[config.mk]
export PLATFORM = ihp-sg13g2
export DESIGN_NAME = spi_mstr_seq16
export DESIGN_NICKNAME = d
export VERILOG_FILES = /design/src/rtl/spi_pkg.sv /design/src/rtl/spi_mstr_seq16.sv
export SDC_FILE = /design/constraint.sdc
export NUM_CORES = 1
export LEC_CHECK = 0
export BUFFER_PORTS_ARGS = -buffer_cell sg13g2_buf_2
export CELL_PAD_IN_SITES_DETAIL_PLACEMENT = 0
export CELL_PAD_IN_SITES_GLOBAL_PLACEMENT = 2
export CORE_MARGIN = 20
export CORE_UTILIZATION = 35
export CTS_CLUSTER_SIZE = 7
export DETAILED_ROUTE_END_ITERATION = 6
export PLACE_DENSITY = 0.9
export REMOVE_ABC_BUFFERS = 1
export SYNTH_ARGS = -nofsm -noshare
export SYNTH_HDL_FRONTEND = slang
export SYNTH_SLANG_ARGS = --single-unit
[constraint.sdc]
create_clock -name clk -period 1.3 [get_ports clk]
set_input_delay 0 -clock clk [delete_from_list [all_inputs] [get_ports clk]]
set_output_delay 0 -clock clk [all_outputs]
set_load 0.05 [all_outputs]
[src/rtl/spi_pkg.sv]
// Shared types and divider decode constants for the 16-bit mode-3 SPI master.
// Decode values are functions of the divider width so every legal width shares one definition.
package spi_pkg;

    typedef enum logic [1:0] {
        IDLE        = 2'd0,
        FRONT_PORCH = 2'd1,
        SHIFT       = 2'd2,
        BACK_PORCH  = 2'd3
    } spi_state_e;

    localparam logic [4:0] PORCH_LAST    = 5'd8;
    localparam logic [4:0] LAST_RISE_CNT = 5'd15;

    function automatic logic [7:0] front_porch_load(input int w);
        return 8'((32'd1 << w) - 32'd9);
    endfunction

    function automatic logic [7:0] rise_decode(input int w);
        return 8'((32'd1 << (w - 1)) - 32'd1);
    endfunction

    function automatic logic [7:0] fall_decode(input int w);
        return 8'((32'd1 << w) - 32'd1);
    endfunction

endpackage

[src/rtl/spi_mstr_seq16.sv]
// 16-bit SPI master, mode 3 (SCLK idles high, MOSI changes on fall, MISO sampled on rise).
// One frame per accepted wrt; done and rd_data hold until the next accepted request.
module spi_mstr_seq16
    import spi_pkg::*;
#(
    parameter int SCLK_DIV_W = 5
) (
    input  logic        clk,
    input  logic        rst,
    input  logic        wrt,
    input  logic [15:0] cmd,
    input  logic        MISO,
    output logic        SS_n,
    output logic        SCLK,
    output logic        MOSI,
    output logic        done,
    output logic [15:0] rd_data
);

    localparam logic [SCLK_DIV_W-1:0] FRONT_PORCH_LOAD = SCLK_DIV_W'(front_porch_load(SCLK_DIV_W));
    localparam logic [SCLK_DIV_W-1:0] RISE_DEC         = SCLK_DIV_W'(rise_decode(SCLK_DIV_W));
    localparam logic [SCLK_DIV_W-1:0] FALL_DEC         = SCLK_DIV_W'(fall_decode(SCLK_DIV_W));
    localparam logic [SCLK_DIV_W-1:0] DIV_ONE          = SCLK_DIV_W'(1);

    spi_state_e            state_r, state_nxt;
    logic [SCLK_DIV_W-1:0] div_r, div_nxt;
    logic [4:0]            bit_cnt_r, bit_cnt_nxt;
    logic [15:0]           shft_reg_r, shft_reg_nxt;
    logic                  miso_smpl_r, miso_smpl_nxt;
    logic                  ss_n_r, ss_n_nxt;
    logic                  done_r, done_nxt;
    logic                  sclk_r, sclk_nxt;

    // State, divider, shifter and framing registers
    always_ff @(posedge clk or posedge rst) begin
        if (rst) begin
            state_r     <= IDLE;
            div_r       <= '0;
            bit_cnt_r   <= 5'd0;
            shft_reg_r  <= 16'h0000;
            miso_smpl_r <= 1'b0;
            ss_n_r      <= 1'b1;
            done_r      <= 1'b0;
            sclk_r      <= 1'b1;
        end else begin
            state_r     <= state_nxt;
            div_r       <= div_nxt;
            bit_cnt_r   <= bit_cnt_nxt;
            shft_reg_r  <= shft_reg_nxt;
            miso_smpl_r <= miso_smpl_nxt;
            ss_n_r      <= ss_n_nxt;
            done_r      <= done_nxt;
            sclk_r      <= sclk_nxt;
        end
    end

    // Next-state and datapath decode
    always_comb begin
        state_nxt     = state_r;
        div_nxt       = div_r;
        bit_cnt_nxt   = bit_cnt_r;
        shft_reg_nxt  = shft_reg_r;
        miso_smpl_nxt = miso_smpl_r;
        ss_n_nxt      = ss_n_r;
        done_nxt      = done_r;

        case (state_r)
            IDLE: begin
                if (wrt) begin
                    shft_reg_nxt = cmd;
                    div_nxt      = FRONT_PORCH_LOAD;
                    bit_cnt_nxt  = 5'd0;
                    done_nxt     = 1'b0;
                    ss_n_nxt     = 1'b0;
                    state_nxt    = FRONT_PORCH;
                end else begin
                    state_nxt = IDLE;
                end
            end
            FRONT_PORCH: begin
                // bit_cnt times the porch so its length is 9 clocks at every divider width
                div_nxt = div_r + DIV_ONE;
                if (bit_cnt_r == PORCH_LAST) begin
                    div_nxt     = '0;
                    bit_cnt_nxt = 5'd0;
                    state_nxt   = SHIFT;
                end else begin
                    bit_cnt_nxt = bit_cnt_r + 5'd1;
                end
            end
            SHIFT: begin
                div_nxt = div_r + DIV_ONE;
                if (div_r == RISE_DEC) begin
                    miso_smpl_nxt = MISO;
                    bit_cnt_nxt   = bit_cnt_r + 5'd1;
                    if (bit_cnt_r == LAST_RISE_CNT) begin
                        state_nxt = BACK_PORCH;
                    end else begin
                        state_nxt = SHIFT;
                    end
                end else if (div_r == FALL_DEC) begin
                    shft_reg_nxt = {shft_reg_r[14:0], miso_smpl_r};
                end else begin
                    shft_reg_nxt = shft_reg_r;
                end
            end
            BACK_PORCH: begin
                // Last shift lands with SS_n release; SCLK stays high, so no 17th fall
                div_nxt = div_r + DIV_ONE;
                if (div_r == FALL_DEC) begin
                    shft_reg_nxt = {shft_reg_r[14:0], miso_smpl_r};
                    ss_n_nxt     = 1'b1;
                    done_nxt     = 1'b1;
                    state_nxt    = IDLE;
                end else begin
                    state_nxt = BACK_PORCH;
                end
            end
            default: begin
                state_nxt = IDLE;
                ss_n_nxt  = 1'b1;
            end
        endcase

        sclk_nxt = (state_nxt == SHIFT) ? div_nxt[SCLK_DIV_W-1] : 1'b1;
    end

    assign SS_n    = ss_n_r;
    assign SCLK    = sclk_r;
    assign MOSI    = shft_reg_r[15];
    assign done    = done_r;
    assign rd_data = shft_reg_r;

endmodule

==> results by stage, run 1 <==
Layout:
- The final standard cell area without fillers is 3730 um^2.
- The core occupancy in the finished layout is 46.6%.
- At the end of the flow, the number of nets in the layout was 281.
- The antenna diode instance count is 0.
- The finished layout holds 259 standard cells, fillers aside.
- The layout cell share with drive strength beyond 1 is 19.7%.
- Compared with the post-synthesis result, the final layout area differs by 25.0%.

Min path:
- The path with the worst hold slack has its endpoint at rd_data[5].
- The worst hold path class is primary input to register.
- Along the worst hold path, the cell count comes to 3.
- The startpoint identified for the worst hold timing path is cmd[5].

STA:
- The actual transition at the worst max-transition pin is 232 ps.
- Dividing the final minimum period by the clock period gives 91.2%.
- The sum of negative setup slack is 0 ps.
- The highest achievable clock rate is 0.843 GHz.
- Setup repair after global routing left no endpoint under its margin.
- The clock period could shrink to 1190 ps.
- The final-report setup violation count is 0.
- The total count of hold-check failures in the final report is 0.
- The number of max-fanout violations in the final report is 0.
- In this run the tightest slew margin relative to its limit is 90.7%.
- Clock skew on the completed layout was measured at 3.04 ps.
- The number of pins with negative max-slew slack in the final report is 0.

Detailed routing:
- The first-pass iteration count of the detailed router is 5.
- After detailed routing, the number of remaining DRC violations is 0.
- The first routing iteration left 48 violations.
- The Metal4 wirelength from detailed routing is 68 um.
- The wire length on Metal3 is 2450 um.
- The routed design has 6010 um of wire.
- Dividing the detail-routed wire length by the instance count gives 23.2 um.
- For this block, wires on Metal2 add up to 3490 um.
- The detailed router placed 1,440 vias in this run.
- The remaining antenna violation count is 0.
- Dividing the detail-routed via count by the number of cells gives 5.56.

Clock tree:
- The count of clock tree sinks is 32.
- The TritonCTS buffer count is 9.
- The tree is rooted in a sg13g2_buf_4.
- The worst-skew pair later-pin latency is 220 ps.
- No sink is reached through more buffers than the 2 on the longest clock path.
- Buffers added to address setup during post-CTS repair amount to 0.
- After clock tree synthesis, the clock-pin slew on the worst setup and hold paths is 40 ps.
- In this run the number of H-tree levels came out at 3.
- The TritonCTS clock tree is built.
- Gates resized during post-CTS repair numbered 0.

Floorplanning:
- Pin placement for this block handled 40 I/O pins.
- The floorplan step defined a die boundary enclosing 17,500 um^2.
- The die width is 132 um.
- For this floorplan the total number of well-tap instances is 0.
- The floorplan step defined a core boundary enclosing 8010 um^2.
- The height of the chip is 132 um.
- The starting density of the core is 37.3%.
- After floorplanning, the core was divided into 23 placement rows.

Synthesis:
- The distinct cell type count of the synthesized netlist is 25.
- The most common cell in the netlist is sg13g2_a21oi_1.
- Averaged over all synthesized cells, the footprint is 16.0 um^2.
- The share of synthesized area occupied by flip-flops and latches is 52.5%.
- Summing every instance area after synthesis gives 2990 um^2.
- Ranked by instance count, the synthesized netlist is headed by sg13g2_a21oi_1 (42), sg13g2_dfrbpq_1 (32), sg13g2_nor2_1 (24).
- The top cell type by area accounts for 52.5% of the synthesized area.
- The register bit count reported by yosys is 32.
- The library cell with the largest summed area after synthesis is sg13g2_dfrbpq_1.
- For this run, the leading register cell type out of synthesis is sg13g2_dfrbpq_1.
- For this run, the number of Yosys warnings is 1.
- By area the synthesized netlist is led by sg13g2_dfrbpq_1 (52%), sg13g2_a21oi_1 (13%), sg13g2_nor2_1 (5.8%).
- The cell count after synthesis is 187.

Worst setup path:
- The endpoint of the most critical register-to-register path is rd_data[2].
- On the worst path, the slowest cell contributes a delay of 240 ps.
- The critical path goes through and3_1 -> and3_1 -> a21o_1 -> buf_1 -> nor2_1 -> a21oi_1.
- The number of cells traversed by the worst register-to-register path is 6.
- The arrival time reported for the critical path endpoint is 1280 ps.
- The element type at the critical path end is a register.
- Across all register-to-register paths, the minimum setup slack is 110 ps.
- The path type of the worst setup path is register to register.
- The buffers plus inverters on the worst setup path is 1.
- The worst setup path is launched from a register.
- The maximum fanout along the worst path is 8.
- In this run the critical register-to-register path is launched from div_r[0].
- The largest individual stage delay along the critical path comes from the cell sg13g2_dfrbpq_1.
- Data on the critical path is required at its endpoint by 1390 ps.
- The library cell appearing most often on the critical path is sg13g2_and3_1.
- The cell family contributing the most delay on the critical path is simple AND/OR/NAND/NOR gates.

Global routing:
- The number of global-route vias before repair was 1,522.
- The first global-routing pass estimated 9300 um of wire.
- The combined global-route utilization of all metal layers is 4.87%.
- Summed over all layers, the global routing overflow is 0.
- The number of antenna violations at the first check in global routing is 0.
- Entering global routing, the biggest net connects 9 pins.

Place:
- Once detailed placement completed, the half-perimeter wirelength came to 4570 um.
- The count of placed standard cells including taps is 236.
- In this run the cell area measured after placement is 3370 um^2.
- The count of port buffers added during placement is 39.
- The congestion estimate from routability-driven global placement came to 0.493.

Job:
- The tool flagged a number of max-cap violations equal to 0.

Power and ir drop:
- In this run the static leakage power is 287 nW.
- VDD sags by at most 20,200 uV.
- Power spread over the standard cell area amounts to 1180 nW/um^2.

Outcome:
- The run finished with clean final reports.
[how the worst max path moves through the flow]
stage	startpoint	endpoint	slack, ps	depth (start not counted)
after floorplan	state_r[1]	bit_cnt_r[4]	-140	5
after global placement	div_r[0]	rd_data[13]	180	6
after detailed placement	div_r[0]	rd_data[5]	120	6
after CTS	div_r[0]	rd_data[2]	120	6
after global routing	div_r[0]	rd_data[13]	20	6
final	div_r[0]	rd_data[2]	110	6
[cell type report]
class                   instances  area (um^2)
repair buffers                 74          735
clock buffers                   9          131
flip-flops and latches         32         1570
fillers                       494         4280
inverters                       7         38.1
multi-input cells             137         1260
[sequential cells by signal, summed over array words and instances (netlist names)]
name and flops:
SCLK 1, SS_n 1, bit_cnt_r 5, div_r 5, done 1, miso_smpl_r 1
rd_data 16, state_r 2
[cells by family after synthesis]
logic type	synth area share, %
flops	52.5
xor+xnor	2.43
simple gates	19.8
buf+inv	5.23
mux	0.668
compound gates	19.4
[power by group]
group	internal [W]	switching (W)	total, W
Clock	0.000252	0.000222	0.000474
Combinational	0.000625	0.00109	0.00172
Sequential	0.00196	0.000258	0.00222
[layer usage]
layer / global-route usage, % / share of wire (%) / up-vias
Metal4: 0 / 1.1 / 0
Metal1: - / - / 803
Metal5: 0 / 0 / -
Metal3: 7.20 / 41 / 5
Metal2: 13.0 / 58 / 632
[through the flow]
stage	total power [W]	hold WS, ps	worst slack [ps]
final	0.00441	14.2	114
after global routing	0.00466	3.70	23.3
after CTS	0.00445	7.87	118
after detailed placement	0.00394	210	125
after global placement	0.00392	211	180
after floorplan	0.00338	136	-140
[cell usage in the layout (no fill, tap or decap), types with 3 or more instances in the layout]
| cell type | instances |
|---|---|
| sg13g2_nand2_1 | 9 |
| sg13g2_buf_4 | 9 |
| sg13g2_nand2b_1 | 3 |
| sg13g2_nor2b_1 | 3 |
| sg13g2_buf_1 | 21 |
| sg13g2_xnor2_1 | 4 |
| sg13g2_o21ai_1 | 13 |
| sg13g2_inv_1 | 7 |
| sg13g2_nor2_1 | 24 |
| sg13g2_a21oi_1 | 42 |
| sg13g2_nand3_1 | 3 |
| sg13g2_and2_1 | 18 |
| sg13g2_a22oi_1 | 5 |
| sg13g2_dlygate4sd3_1 | 14 |
| sg13g2_buf_2 | 39 |
| sg13g2_dfrbpq_1 | 32 |
[what timing repair did]
action | in CTS | in global routing
setup endpoints to repair | 0 | 0
hold buffers | 13 | 1
hold endpoints to repair | 13 | 1
[worst register-to-register path, stage delays in order, from the launching register on]
cell	delay, ps
sg13g2_dfrbpq_1	240
sg13g2_and3_1	180
sg13g2_and3_1	160
sg13g2_a21o_1	180
sg13g2_buf_1	170
sg13g2_nor2_1	60
sg13g2_a21oi_1	70
No activity file was read; power rests on OpenSTA's default activity.
==> inputs of run 2 (changes only) <==
CORE_UTILIZATION = 31   (was 35)
PLACE_DENSITY = 0.85   (was 0.9)
clock period = 1.06 ns   (was 1.3 ns; I/O delays follow)
==> results by stage, run 2 (synthesis results as in run 1) <==
Floorplanning:
- The die covers 19,100 um^2.
- The top-level port count is 40.
- After floorplanning, the core was sized to cover 9250 um^2.
- From left edge to right edge, the die measures 138 um.
- The floorplan has 25 rows.
- The design received a total of 0 well taps at floorplan.
- The die is 138 um tall.
- The starting density of the core is 32.3%.

Layout:
- The repair_antennas step left the layout with diodes totalling 0.
- The area used by multi-input combinational logic is 1280 um^2.
- The register with the most flip-flops in the layout has 16 of them.
- Summing all non-filler instances in the final layout gives an area of 3850 um^2.
- After filler insertion, the fill cell instance count of the layout stands at 591.
- Cells fill 41.6% of the core in the end.
- Summing all flip-flop and latch instances after layout gives 1570 um^2.
- The number of nets in the layout is 295.
- The library cells used most frequently in the layout, excluding fill and tap cells, are sg13g2_buf_2 (45), sg13g2_a21oi_1 (42), sg13g2_dfrbpq_1 (30), sg13g2_buf_1 (30), sg13g2_nor2_1 (24).
- The library cell used most frequently in the layout, excluding fill and tap cells, is sg13g2_buf_2.
- The area growth from synthesis to layout is 29.0%.
- Excluding fillers, the count of instances in the completed layout stands at 273.
- The layout cell share with drive strength beyond 1 is 22.7%.

Power and ir drop:
- The leakage power is 357 nW.
- The worst-case IR drop observed on VDD is 9080 uV.
- The fraction of power spent switching nets is 35.5%.
- For this design the ratio of total power to cell area is 1440 nW/um^2.
- The internal portion of the total power is 0.00357 W.
- The switching power is 0.00197 W.
- The share of total power dissipated in combinational logic is 41.0%.
- The portion of total power attributed to the clock network is 10.6%.
- The completed layout was analyzed and its total power is 0.00554 W.
- The share of total power in sequential cells is 48.4%.

Worst setup path:
- The startpoint of the most critical setup path is div_r[2].
- STA puts the critical path data arrival time at 1090 ps.
- The kind of launch point of the worst setup path is a register.
- The element type at the critical path end is a register.
- The setup path with the least slack is of type register to register.
- The startpoint identified for the worst register-to-register timing path is div_r[2].
- Of all nets on the critical path, the largest fanout is 8.
- The required time at the endpoint of the critical path is 1150 ps.

Clock tree:
- The worst-skew pair later-pin latency is 220 ps.
- The clock slew at the register clock pins of the worst setup and hold paths is 40 ps.
- The cell sitting at the root of the clock tree is a sg13g2_buf_4.
- The longest clock path from root to sink contains 2 buffers.
- The count of clock tree sinks is 32.
- The TritonCTS clock tree is built.
- TritonCTS created 9 clock buffers.
- In this run the number of H-tree levels came out at 3.

Detailed routing:
- The Metal4 wirelength from detailed routing is 63 um.
- In the final routing, the length of wire on Metal2 measures 3350 um.
- After detailed routing, the number of vias per cell comes to 5.66.
- The wire length on Metal3 is 2710 um.
- Summing over every cut layer, the via total after detailed routing is 1,546.
- The first detailed-routing pass ran for 4 iterations.
- The initial detailed-routing violation count is 41.
- For this run, design rule violations remaining after detail routing come to 0.
- The remaining antenna violation count is 0.
- Summed over all layers, the routed wires come to 6120 um.
- The wire length per cell after detailed routing is 22.4 um.

Place:
- Summed over all nets, the half-perimeter wirelength after detailed placement is 4680 um.
- Input and output buffers added on the ports amount to 39.
- The routability congestion estimate from global placement is 0.496.
- The cell area after placement is 3480 um^2.
- The number of placed instances, taps included, is 249.

Global routing:
- Across every metal layer, demand over resource in global routing totals 4.47%.
- The number of global-route vias before repair is 1,631.
- The largest net degree at the start of global routing is 9.
- The global-route wire length before repair is 9600 um.
- For this run the aggregate overflow at the end of global routing stands at 0.
- The number of antenna violations at the first check in global routing came to 0.

STA:
- The ratio of final minimum period to clock period is 94.5%.
- The worst slew margin relative to its limit is 90.7%.
- The number of max-fanout violations in the final report is 0.
- The setup clock skew after layout is 4.44 ps.
- The final-report setup violation count is 0.
- The number of pins with negative max-slew slack in the final report is 0.
- The total count of hold-check failures in the final report is 0.
- The worst slack on hold paths is 4.11 ps.
- The worst path needs 1000 ps of the cycle, external delays included.
- The highest achievable clock rate is 0.998 GHz.
- The actual transition at the worst max-transition pin is 232 ps.

Min path:
- The path class of the tightest hold or removal check is primary input to register.
- The startpoint identified for the worst hold timing path is cmd[8].

Job:
- The max-cap violation count is 0.

Outcome:
- The run finished with clean final reports.
## run 2: layer usage
| layer | global-route usage (%) | share of wire [%] | vias to the layer above |
|---|---|---|---|
| Metal5 | 0 | 0 | - |
| Metal4 | 0 | 1.0 | 0 |
| Metal3 | 7.31 | 44 | 17 |
| Metal2 | 11.0 | 55 | 695 |
| Metal1 | - | - | 834 |
## run 2: worst max-delay path: stages, from the launching register on
cell	delay, ps
sg13g2_dfrbpq_1	210
sg13g2_and3_1	130
sg13g2_and3_1	150
sg13g2_a21o_2	150
sg13g2_buf_2	120
sg13g2_nor2_1	50
sg13g2_a21oi_1	70
## run 2: path summary, 6_finish.rpt
check | end | slack [ps] | depth (start not counted)
max | rd_data[9] | 60 | 6
min | rd_data[8] | 4 | 3
max reg2reg | rd_data[9] | 60 | 6
min reg2reg | SS_n | 300 | 2
max in group asynchronous | rd_data[10] | 680 | 3
min in group asynchronous | bit_cnt_r[2] | 80 | 2
## run 2: what timing repair did
item | CTS | global route
endpoints found under the hold margin | 10 | 2
pin swaps | 0 | 1
setup endpoints to repair | 6 | 13
hold buffers | 10 | 2
gates resized for setup | 1 | 4
setup buffers | 0 | 3
## run 2: stage by stage
step                setup slack, ps  TNS, ps
global route                  -15.6    -15.6
CTS                            45.3        0
detailed placement            -4.50    -5.29
global placement               42.4        0
floorplan                      -380    -4030
finish                         58.3        0
## run 2: final cells by class
type                       count  share of cell area (%)
sequential                    32                    40.8
multi-input combinational    137                    33.1
timing repair buffer          88                    21.7
clock buffer                   9                    3.39
inverter                       7                   0.989
## run 2: power groups by stage
stage	logic, W	registers (W)	clock network, W
2_1_floorplan	0.000916	0.00323	0
3_5_place_dp	0.00224	0.00269	0
5_1_grt	0.00249	0.00273	0.000650
6_report	0.00228	0.00268	0.000587
3_3_place_gp	0.00222	0.00269	0
4_1_cts	0.00227	0.00268	0.000605
==> inputs of run 3 (changes only) <==
CORE_UTILIZATION = 37   (was 31)
PLACE_DENSITY = 0.94   (was 0.85)
clock period = 1.22 ns   (was 1.06 ns; I/O delays follow)
==> results by stage, run 3 (synthesis results as in run 1) <==
Worst setup path:
- Together, buffers and inverters on the worst path number 2.
- The slack of the worst reg-to-reg path is 90 ps.
- The arrival time reported for the critical path endpoint is 1230 ps.
- The kind of launch point of the worst setup path is a register.
- Counting stages on the worst path, the most repeated cell is sg13g2_buf_1.
- The critical path in this run is classified as register to register.
- The maximum fanout along the worst path is 5.
- In this design, the stage delay of the slowest critical-path cell is 250 ps.
- The required time at the endpoint of the critical path is 1320 ps.
- The slowest stage of the critical path belongs to the cell sg13g2_nor4_2.
- The signal on the critical path passes through nand4_1 -> nor4_2 -> buf_1 -> buf_1 -> mux2_2.
- The cell family contributing the most delay on the critical path is simple AND/OR/NAND/NOR gates.
- The worst setup path is captured at a register.

Floorplanning:
- The floorplan step defined a die boundary enclosing 16,900 um^2.
- Pin placement for this block handled 40 I/O pins.
- The number of placement rows is 23.
- The region available for standard cell placement spans 7760 um^2.
- The height of the chip is 130 um.
- The inserted tap cell count is 0.
- The starting density of the core is 38.5%.
- The die is 130 um wide.

Power and ir drop:
- The worst IR drop on VDD is 7460 uV.
- Power spread over the standard cell area amounts to 1290 nW/um^2.
- The share of total power in sequential cells is 49.8%.
- Combinational cells account for 39.4% of the total power.
- In this run, the clock network consumes 10.9% of the power.
- Of the total power, the share spent switching nets is 35.8%.
- The analysis attributes to cell leakage a power of 275 nW.
- The analysis attributes to net switching a power of 0.00169 W.
- The design internal power is 0.00302 W.

Detailed routing:
- Using the TritonRoute via totals, the vias-per-cell ratio works out to 5.71.
- The via count of the routed design is 1,455.
- Dividing the detail-routed wire length by the instance count gives 23.2 um.
- The detail route stage leaves a number of antenna-violating nets equal to 0.
- Before antenna repair, the detailed router went through 4 iterations.
- The post-detailed-route DRC marker count is 0.
- For this block, the routed nets add up to 5920 um of wire.
- In this run, the number of DRC markers left after iteration 0 of detailed routing was 89.

Place:
- The count of port buffers added during placement is 39.
- Summing all placed instances gives a cell area of 3380 um^2.
- Detailed placement ended at an HPWL of 4580 um.
- The post-placement worst setup slack is 63.1 ps.
- The count of placed standard cells including taps is 237.
- At the end of routability-driven placement, the weighted congestion stood at 0.493.

Clock tree:
- The longest clock path from root to sink contains 2 buffers.
- The H-tree depth is 3.
- The worst-skew pair later-pin latency is 220 ps.
- In this run, CTS created clock tree buffers numbering 9.
- Clock-pin slew was measured on the worst setup and hold paths at 40 ps.
- The count of clock tree sinks is 32.
- TritonCTS built the clock tree.
- The buffer type at the clock tree root is sg13g2_buf_4.

Layout:
- The library cell used most frequently in the layout, excluding fill and tap cells, is sg13g2_a21oi_1.
- With fillers left out, the area of the finished cells amounts to 3650 um^2.
- The area growth from synthesis to layout is 22.1%.
- The antenna diode instance count is 0.
- The number of flip-flops in the largest register is 16.
- The number of nets in the layout is 277.
- Fill cells in the final layout number 477.
- The post-route netlist has 21.2% of its cells at a drive strength greater than 1.
- Leaving out fill and tap cells, the most frequent cells in the layout are sg13g2_a21oi_1 (42), sg13g2_buf_2 (41), sg13g2_dfrbpq_1 (32), sg13g2_nor2_1 (24), sg13g2_buf_1 (22).
- The number of non-filler instances in the completed layout is 255.

Job:
- Max-cap violations in this run came to 0.

STA:
- The clock arrives with 3.26 ps of skew.
- The sum of negative setup slack is 0 ps.
- The actual transition at the worst max-transition pin is 229 ps.
- The number of max-fanout violations in the final report is 0.
- The highest achievable clock rate is 0.887 GHz.
- The total count of hold-check failures in the final report came to 0.
- Of the available clock period, the critical path in the final layout requires 92.4%.
- The worst slew margin relative to its limit is 90.9%.
- Setup violations remaining at the end of the flow were counted as 0.
- The number of pins with negative max-slew slack in the final report came to 0.
- The post-layout minimum cycle time is 1130 ps.
- The post-route worst setup slack is 92.8 ps.

Min path:
- The worst hold path belongs to the class primary input to register.

Outcome:
- The flow ran to the end, and the final reports show no timing, DRC or antenna violations.

Global routing:
- The number of antenna violations at the first check in global routing is 0.
- The total congestion overflow after global routing is 0.
- Global routing used 4.92% of the available tracks.
- The number of global-route vias before repair is 1,509.
- The largest net degree at the start of global routing is 9.
- The first global-routing pass estimated 9320 um of wire.
==> run 3: path summary, 6_finish.rpt <==
check,from,end,depth (start not counted)
setup / recovery,div_r[1],miso_smpl_r,5
hold / removal,cmd[4],rd_data[4],3
setup reg to reg,div_r[1],miso_smpl_r,5
hold reg to reg,bit_cnt_r[4],bit_cnt_r[4],2
max in group asynchronous,rst,rd_data[6],3
min in group asynchronous,rst,state_r[0],2
==> run 3: layout make-up <==
type / instances / area, um^2 / area share (%)
Sequential cell: 32 / 1570 / 43.0
Inverter: 7 / 38.1 / 1.04
Clock buffer: 9 / 131 / 3.58
Multi-Input combinational cell: 137 / 1260 / 34.7
Timing Repair Buffer: 70 / 646 / 17.7
==> run 3: power by group through the flow <==
stage / logic (W) / clock network, W / registers [W]
after floorplan: 0.000796 / 0 / 0.00280
after global placement: 0.00183 / 0 / 0.00236
after detailed placement: 0.00185 / 0 / 0.00236
after CTS: 0.00187 / 0.000522 / 0.00235
after global routing: 0.00202 / 0.000561 / 0.00240
final: 0.00185 / 0.000511 / 0.00235
==> run 3: worst register-to-register path, delay by kind of cell, from the launching register on <==
| family | cells | stage delay [ps] |
|---|---|---|
| buf+inv | 2 | 190 |
| flops | 1 | 230 |
| simple gates | 2 | 430 |
| mux | 1 | 170 |
==> run 3: what timing repair did <==
item / 4_1_cts / 5_1_grt
endpoints found under the setup margin: 0 / 15
hold buffers: 7 / 0
hold endpoints to repair: 7 / 0
setup buffers: 0 / 2
gates resized for setup: 0 / 2
==> run 3: per-stage QoR <==
stage | power, W | hold WS [ps] | utilization (%)
finish | 0.00471 | 4.09 | 47.0
global route | 0.00498 | 0.146 | 47.0
CTS | 0.00474 | 1.92 | 46.8
detailed placement | 0.00422 | 205 | 43.6
global placement | 0.00419 | 204 | 43.6
floorplan | 0.00360 | 136 | -
==> run 3: metal layers <==
metal / vias up / wire length [um] / track usage [%]
Metal5: - / 0 / 0
Metal4: 0 / 51 / 0
Metal3: 10 / 2510 / 7.80
Metal2: 646 / 3360 / 12.5
Metal1: 799 / - / -
